==> src/rtl/aesl_deadlock_watchdog.sv <==
// Deadlock watchdog: confirms a persistent block_in, snapshots flags, counts events.
// Optional transient-episode counter enabled by `define AESL_DEADLOCK_TRANSIENT_LOG_EN.
module aesl_deadlock_watchdog #(
    parameter int unsigned THRESHOLD = 16,
    parameter int unsigned CNT_W     = 16
) (
    input  logic       clock,
    input  logic       reset,
    input  logic       block_in,
    input  logic [1:0] axis_block_sigs,
    input  logic [4:0] inst_idle_sigs,
    input  logic       clear,
    output logic       deadlock,
    output logic       deadlock_pulse,
    output logic [1:0] snap_axis,
    output logic [4:0] snap_idle,
    output logic [7:0] event_cnt,
    output logic [7:0] transient_cnt
);

    typedef enum logic [1:0] {
        IDLE      = 2'd0,
        SUSPECT   = 2'd1,
        CONFIRMED = 2'd2
    } state_e;

    localparam logic [CNT_W-1:0] LAST = CNT_W'(THRESHOLD - 1);

    state_e           state_q, state_d;
    logic [CNT_W-1:0] cnt_q, cnt_d;
    logic             dl_q, dl_d;
    logic             pulse_q, pulse_d;
    logic [1:0]       axis_q, axis_d;
    logic [4:0]       idle_q, idle_d;
    logic [7:0]       ev_q, ev_d;
    logic             confirm;

    always_comb begin
        state_d = state_q;
        cnt_d   = cnt_q;
        pulse_d = 1'b0;
        axis_d  = axis_q;
        idle_d  = idle_q;
        confirm = 1'b0;
        if (clear) begin
            state_d = IDLE;
            cnt_d   = '0;
            axis_d  = '0;
            idle_d  = '0;
        end else begin
            unique case (state_q)
                IDLE: begin
                    if (block_in) begin
                        state_d = SUSPECT;
                        cnt_d   = CNT_W'(1);
                    end
                end
                SUSPECT: begin
                    if (!block_in) begin
                        state_d = IDLE;
                        cnt_d   = '0;
                    end else if (cnt_q == LAST) begin
                        state_d = CONFIRMED;
                        confirm = 1'b1;
                        pulse_d = 1'b1;
                        axis_d  = axis_block_sigs;
                        idle_d  = inst_idle_sigs;
                    end else begin
                        cnt_d = cnt_q + CNT_W'(1);
                    end
                end
                CONFIRMED: ;
                default: begin
                    state_d = IDLE;
                    cnt_d   = '0;
                end
            endcase
        end
        dl_d = (state_d == CONFIRMED);
        ev_d = (confirm && ev_q != 8'hFF) ? ev_q + 8'd1 : ev_q;
    end

    always_ff @(posedge clock or negedge reset) begin
        if (!reset) begin
            state_q <= IDLE;
            cnt_q   <= '0;
            dl_q    <= 1'b0;
            pulse_q <= 1'b0;
            axis_q  <= '0;
            idle_q  <= '0;
            ev_q    <= '0;
        end else begin
            state_q <= state_d;
            cnt_q   <= cnt_d;
            dl_q    <= dl_d;
            pulse_q <= pulse_d;
            axis_q  <= axis_d;
            idle_q  <= idle_d;
            ev_q    <= ev_d;
        end
    end

    assign deadlock       = dl_q;
    assign deadlock_pulse = pulse_q;
    assign snap_axis      = axis_q;
    assign snap_idle      = idle_q;
    assign event_cnt      = ev_q;

`ifdef AESL_DEADLOCK_TRANSIENT_LOG_EN
    // Only a block_in drop aborts an episode; a clear never counts.
    logic       abort;
    logic [7:0] tr_q;

    assign abort = (state_q == SUSPECT) && !block_in && !clear;

    always_ff @(posedge clock or negedge reset) begin
        if (!reset) begin
            tr_q <= '0;
        end else if (abort && tr_q != 8'hFF) begin
            tr_q <= tr_q + 8'd1;
        end
    end

    assign transient_cnt = tr_q;
`else
    assign transient_cnt = 8'd0;
`endif

endmodule

==> config.mk <==
export PLATFORM = ihp-sg13g2
export DESIGN_NAME = aesl_deadlock_watchdog
export DESIGN_NICKNAME = d
export VERILOG_FILES = /design/src/rtl/aesl_deadlock_watchdog.sv
export SDC_FILE = /design/constraint.sdc
export NUM_CORES = 1
export LEC_CHECK = 0
export ABC_CLOCK_PERIOD_IN_PS = 1900
export BUFFER_PORTS_ARGS = -buffer_cell sg13g2_buf_2
export CORE_MARGIN = 25
export CORE_UTILIZATION = 40
export CTS_CLUSTER_DIAMETER = 100
export DETAILED_ROUTE_END_ITERATION = 7
export PLACE_DENSITY = 0.66
export SLEW_MARGIN = 20
export SYNTH_ARGS = -nofsm -noshare
export SYNTH_HDL_FRONTEND = slang
export SYNTH_SLANG_ARGS = --single-unit
==> constraint.sdc <==
create_clock -name clock -period 1.9 [get_ports clock]
set_input_delay 0.285 -clock clock [delete_from_list [all_inputs] [get_ports clock]]
set_output_delay 0.285 -clock clock [all_outputs]
set_load 0.1 [all_outputs]
==> results of run 1 <==
==> power by group through the flow <==
| stage | Sequential (W) | Combinational, W | Clock, W |
|---|---|---|---|
| 2_1_floorplan | 0.00101 | 0.0000547 | 0 |
| 3_3_place_gp | 0.000993 | 0.000102 | 0 |
| 3_5_place_dp | 0.000993 | 0.000102 | 0 |
| 4_1_cts | 0.000982 | 0.000102 | 0.000364 |
| 5_1_grt | 0.000982 | 0.000110 | 0.000394 |
| 6_report | 0.000982 | 0.000102 | 0.000351 |
==> area by class of cell <==
cell class,instances,area [µm²]
Fill cell,473,4101
Sequential cell,34,1666
Multi-Input combinational cell,143,1439
Timing Repair Buffer,42,355.6
Clock buffer,9,130.6
Tie cell,8,58.06
Clock inverter,6,32.66
Inverter,4,21.77
==> cell usage in the layout, fill, tap and decap left out <==
master    count
inv_1        10
nand2b_1     12
buf_1        14
tielo         8
a22oi_1       1
xnor2_1       3
and2_1        2
nor3_1        7
dfrbpq_1     34
nand4_1      14
nand2_1      14
or3_1         2
and4_1        2
nor2b_1       5
nor4_2        1
a21o_1        1
buf_2        28
nor4_1        4
buf_4         9
nor2_1       23
a21oi_1      15
mux2_1        1
o21ai_1       3
and3_1        3
or4_1         4
xor2_1       15
nand3_1      11
==> metal layers <==
metal / vias to the layer above / global-route usage, %
Metal1: 794 / -
Metal2: 637 / 11.82
Metal3: 10 / 6.090
Metal4: 0 / 0
Metal5: - / 0
==> synthesized netlist by cell type (all sizes together) (2+ instances only) <==
master / count
inv: 4
o21ai: 3
nand2b: 12
nand4: 14
dfrbpq: 34
or4: 4
and2: 2
xnor2: 3
nor2: 23
a21oi: 15
buf: 16
nor2b: 5
nand3: 11
xor2: 15
and3: 3
or3: 2
nand2: 14
and4: 2
nor3: 7
nor4: 5
==> cells by family after synthesis <==
| group | share of synthesized area [%] |
|---|---|
| mux | 0.5568 |
| flops | 51.11 |
| other cells | 0.2227 |
| buf+inv | 4.510 |
| simple gates | 29.84 |
| compound gates | 5.734 |
| xor+xnor | 8.018 |
==> registers in the layout, summed over array words and instances (netlist names) <==
signal	flops
state_q	1
event_cnt	8
snap_idle	5
cnt_q	16
deadlock	1
deadlock_pulse	1
snap_axis	2
==> worst max-delay path by stage <==
stage | from | end | cells after the start
floorplan | deadlock$_DFF_PN0_ | event_cnt[5]$_DFFE_PN0P_ | 6
global route | cnt_q[0]$_DFFE_PN0P_ | snap_idle[1]$_DFFE_PN0P_ | 5
CTS | cnt_q[0]$_DFFE_PN0P_ | event_cnt[4]$_DFFE_PN0P_ | 5
global placement | cnt_q[0]$_DFFE_PN0P_ | event_cnt[5]$_DFFE_PN0P_ | 5
finish | cnt_q[0]$_DFFE_PN0P_ | event_cnt[5]$_DFFE_PN0P_ | 5
detailed placement | cnt_q[0]$_DFFE_PN0P_ | event_cnt[4]$_DFFE_PN0P_ | 5
==> per-stage QoR <==
step	setup WS (ps)	total power [W]	utilization (%)	instances	area (µm²)
2_1_floorplan	359.5	0.001068	-	205	3309
3_3_place_gp	405.7	0.001095	45.36	231	3540
3_5_place_dp	386.5	0.001095	45.36	231	3540
4_1_cts	365.1	0.001448	47.45	246	3703
5_1_grt	213.3	0.001486	47.45	246	3703
6_report	365.6	0.001436	47.45	246	3703
==> worst max-delay path: cells and delay by family (launching register included) <==
kind	cells	cell delay [ps]
xor gates and xnor gates	1	120
DFF	1	230
and+or+nand+nor	4	1060
==> flow_summary.json, run 1 <==
{
  "max_freq_mhz": 651.7,
  "coreArea_um2": 7804,
  "p_per_area_nw_per_um2": 387.7,
  "ctsHoldBuffers": 0,
  "whs_path_depth": 2,
  "netlist_area_um2": 3259,
  "critical_path_class": "flop to flop",
  "fin_crit_sh_pct": 80.76,
  "relSlewSlack_pct": 82.45,
  "postCtsSetupRepairBufs": 0,
  "slew_viol_final": 0,
  "critPathCaptureType": "flop",
  "drive_gt1_share_pct": 15.45,
  "cp_slowest_cell": "nand4_1",
  "cts_tree": "built",
  "gp_congestion": 0.4729,
  "routed.top_layer": "Metal4",
  "first_pass_iters": 4,
  "seq_power_share_pct": 68.4,
  "viasPerCell": 5.858,
  "rows": 23,
  "die_area_um2": 19670,
  "critPathMaxStageDelay_ps": 330,
  "fp.dieW_um": 140.3,
  "min_to": "cnt_q[4]$_DFFE_PN0P_",
  "hp-class": "input pin to flop",
  "cts.clk_slew.worst_paths_ps": 40,
  "cp_max_fo": 7,
  "arrival_ps": 1630,
  "pwr-share-clk_pct": 24.5,
  "clock_path_buffers": 2,
  "peakVddDrop_v": 0.003021,
  "p_switching_w": 0.0002601,
  "internal_power_w": 0.001175,
  "worst_hold_startpoint": "clear",
  "r2r_cells": 5,
  "skew_ps": 4.013,
  "well_tap_count": 0,
  "syn_area_per_cell_um2": 16.46,
  "clk_latency_ps": 220,
  "wl_metal3_mm": 2.373,
  "ys_warn_count": 1,
  "fin_crit_ps": 1534,
  "start_util_pct": 41.76,
  "drtIter0Drc": 49,
  "hold_violations": 0,
  "worstMarginPinSlew_ps": 440.1,
  "synth_top_area_share_pct": 51.11,
  "ys_ff_latch": 34,
  "grt_usage_pct": 4.306,
  "wirelength_mm": 5.762,
  "crit_required_ps": 2000,
  "nets": 253,
  "overflow": 0,
  "grt_pass1_wl_mm": 9.302,
  "ys.flop_type": "dfrbpq_1",
  "synthTopCellsByArea": "dfrbpq_1, xor2_1, nor2_1, nand4_1, a21oi_1",
  "cp-start-kind": "flop",
  "vias": 1441,
  "swShare_pct": 18.11,
  "root_buffer": "buf_4",
  "r2r-start": "cnt_q[0]$_DFFE_PN0P_",
  "numCtsBuffers": 9,
  "cts.sinks": 34,
  "wire_per_inst_um": 23.42,
  "rrSetupSlack_ps": 370,
  "ios": 36,
  "cap_violations": 0,
  "timing.hold.ws_ps": 205.0,
  "metal4_length_um": 63,
  "htreeDepth": 3,
  "diodes": 0,
  "antenna_left": 0,
  "setup_viol": 0,
  "p_leak_nw": 267.4,
  "rsz0062_at_grt": "no",
  "metal2_length_mm": 3.325,
  "status": "finished, final reports clean",
  "grt_pass1_vias": 1446,
  "cts_resized": 0,
  "synthesis.instances": 198,
  "netlist.top_cell.by_area": "dfrbpq_1",
  "crit_chain": "nand4_1, or4_1, or4_1, nor4_2, xor2_1",
  "combPwrFrac_pct": 7.1,
  "die_h_um": 140.3,
  "syn_to_final_growth_pct": 13.64,
  "seq_area_frac_synth_pct": 51.11,
  "setup-tns-final_ps": 0,
  "grt_antenna_before_repair": 0,
  "crit_path_frequent_cell": "or4_1",
  "drv_fanout": 0,
  "drc": 0,
  "place_hpwl_mm": 4.377,
  "yosys.cell_types.count": 27,
  "timing.rr.end": "event_cnt[5]$_DFFE_PN0P_",
  "place.port_buffers": 27,
  "grt_max_degree": 9
}
No activity file was read; power rests on OpenSTA's default activity.
==> run 2: changes to the inputs <==
- ABC_CLOCK_PERIOD_IN_PS: 1900 -> 1600
- clock period: 1.9 -> 1.6 ns (I/O delays scaled with it)
==> run 2 against run 1 <==
Effect of this change: highest routed layer unchanged; core utilization increased by 0.070 points; clock-buffer cell count unchanged; largest power group unchanged; critical path depth increased by 2.
==> flow_summary.json, run 2 (synthesized netlist as in run 1, its figures left out) <==
{
  "grt_usage_pct": 4.321,
  "grt_max_degree": 9,
  "first_pass_iters": 4,
  "cts_tree": "built",
  "wirelength_mm": 5.864,
  "rrSetupSlack_ps": 200,
  "crit_required_ps": 1700,
  "vias": 1487,
  "rsz0062_at_grt": "no",
  "wire_per_inst_um": 23.74,
  "grt_antenna_before_repair": 0,
  "p_switching_w": 0.0003153,
  "cp_max_fo": 8,
  "place_hpwl_mm": 4.540,
  "coreArea_um2": 7804,
  "status": "finished, final reports clean",
  "gp_congestion": 0.4769,
  "cts.clk_slew.worst_paths_ps": 40,
  "start_util_pct": 41.76,
  "overflow": 0,
  "htreeDepth": 3,
  "p_per_area_nw_per_um2": 461.4,
  "worstMarginPinSlew_ps": 297.8,
  "cp_top_family": "simple AND/OR/NAND/NOR gates",
  "relSlewSlack_pct": 88.12,
  "nets": 254,
  "total_power_w": 0.001711,
  "swShare_pct": 18.42,
  "skew_ps": 4.717,
  "critPathCaptureType": "flop",
  "viasPerCell": 6.020,
  "min_to": "cnt_q[4]$_DFFE_PN0P_",
  "peakVddDrop_v": 0.002241,
  "ctsHoldBuffers": 0,
  "max_freq_mhz": 711.9,
  "crit_chain": "or4_1, or3_1, nor4_1, buf_1, buf_1, nand2_1, a21oi_1",
  "drv_fanout": 0,
  "fp.dieW_um": 140.3,
  "drc": 0,
  "whs_path_depth": 2,
  "worst_hold_startpoint": "clear",
  "critPathBufInv": 2,
  "cp_slowest_cell": "dfrbpq_1",
  "final_cell_mix": "dfrbpq_1, buf_2, nor2_1, buf_1",
  "syn_to_final_growth_pct": 13.81,
  "die_h_um": 140.3,
  "die_area_um2": 19670,
  "clock_path_buffers": 2,
  "critPathMaxStageDelay_ps": 220,
  "cp-start-kind": "flop",
  "slew_viol_final": 0,
  "setup_viol": 0,
  "fin_crit_sh_pct": 87.79,
  "critical_path_class": "flop to flop",
  "diodes": 0,
  "numCtsBuffers": 9,
  "r2r-start": "cnt_q[11]$_DFFE_PN0P_",
  "crit_path_frequent_cell": "buf_1",
  "well_tap_count": 0,
  "cts_resized": 0,
  "postCtsSetupRepairBufs": 0,
  "largest_reg_flops": 16,
  "antenna_left": 0,
  "hp-class": "input pin to flop",
  "hold_violations": 0,
  "clk_latency_ps": 220,
  "arrival_ps": 1500,
  "drive_gt1_share_pct": 14.98,
  "drtIter0Drc": 85,
  "fin_crit_ps": 1405,
  "internal_power_w": 0.001396,
  "grt_pass1_vias": 1546,
  "setup-tns-final_ps": 0,
  "timing.rr.end": "snap_idle[2]$_DFFE_PN0P_",
  "r2r_cells": 7,
  "grt_pass1_wl_mm": 9.316,
  "largest_register": "cnt_q",
  "cts.sinks": 34,
  "root_buffer": "buf_4",
  "p_leak_nw": 267.4,
  "pwr-share-clk_pct": 24.8,
  "place.port_buffers": 27,
  "combPwrFrac_pct": 7.1,
  "ios": 36,
  "seq_power_share_pct": 68.1,
  "mostFrequentLayoutCell": "dfrbpq_1",
  "cap_violations": 0,
  "rows": 23
}
[run 2: changes by cell type in the layout (fill, tap and decap cells not counted), sizes merged]
cell,change
buf,+1
[run 2: power by group through the flow]
stage | Combinational, W | Clock [W] | Sequential [W]
finish | 0.000122 | 0.000424 | 0.00117
global route | 0.000131 | 0.000473 | 0.00117
detailed placement | 0.000122 | 0 | 0.00118
CTS | 0.000122 | 0.000442 | 0.00116
global placement | 0.000122 | 0 | 0.00118
floorplan | 0.0000650 | 0 | 0.00120
[run 2: worst reg2reg max path, stage delays in order, from the launching register on]
cell,delay (ps)
dfrbpq_1,220
or4_1,220
or3_1,180
nor4_1,130
buf_1,190
buf_1,180
nand2_1,90
a21oi_1,70
[run 2: per-layer routing]
metal / up-vias / routed length, µm / track usage [%]
Metal5: - / 0 / 0
Metal4: 0 / 50 / 0
Metal3: 21 / 2399 / 6.450
Metal2: 675 / 3414 / 11.42
Metal1: 791 / - / -
[run 2: metrics by stage]
step	cells	hold WS, ps	util (%)	setup WS [ps]	cell area (µm²)
after floorplan	205	316.0	-	59.52	3309
after global placement	232	282.4	45.43	236.4	3545
after detailed placement	232	281.9	45.43	207.2	3545
after CTS	247	143.2	47.52	196.4	3709
after global routing	247	141.4	47.52	76.03	3709
final	247	159.1	47.52	195.3	3709
[run 2: how the worst max path moves through the flow]
stage,startpoint,to,cells after the start
after CTS,cnt_q[11]$_DFFE_PN0P_,snap_idle[2]$_DFFE_PN0P_,7
after global placement,cnt_q[11]$_DFFE_PN0P_,snap_axis[1]$_DFFE_PN0P_,7
after detailed placement,cnt_q[11]$_DFFE_PN0P_,snap_idle[2]$_DFFE_PN0P_,7
after global routing,cnt_q[11]$_DFFE_PN0P_,snap_idle[2]$_DFFE_PN0P_,7
after floorplan,deadlock$_DFF_PN0_,event_cnt[5]$_DFFE_PN0P_,6
final,cnt_q[11]$_DFFE_PN0P_,snap_idle[2]$_DFFE_PN0P_,7
[run 2: layout make-up]
type / count / area [µm²]
tie: 8 / 58.06
multi-input combinational: 143 / 1439
inverter: 4 / 21.77
sequential: 34 / 1666
clock inverter: 6 / 32.66
clock buffer: 9 / 130.6
fill: 472 / 4095
timing repair buffer: 43 / 361.1
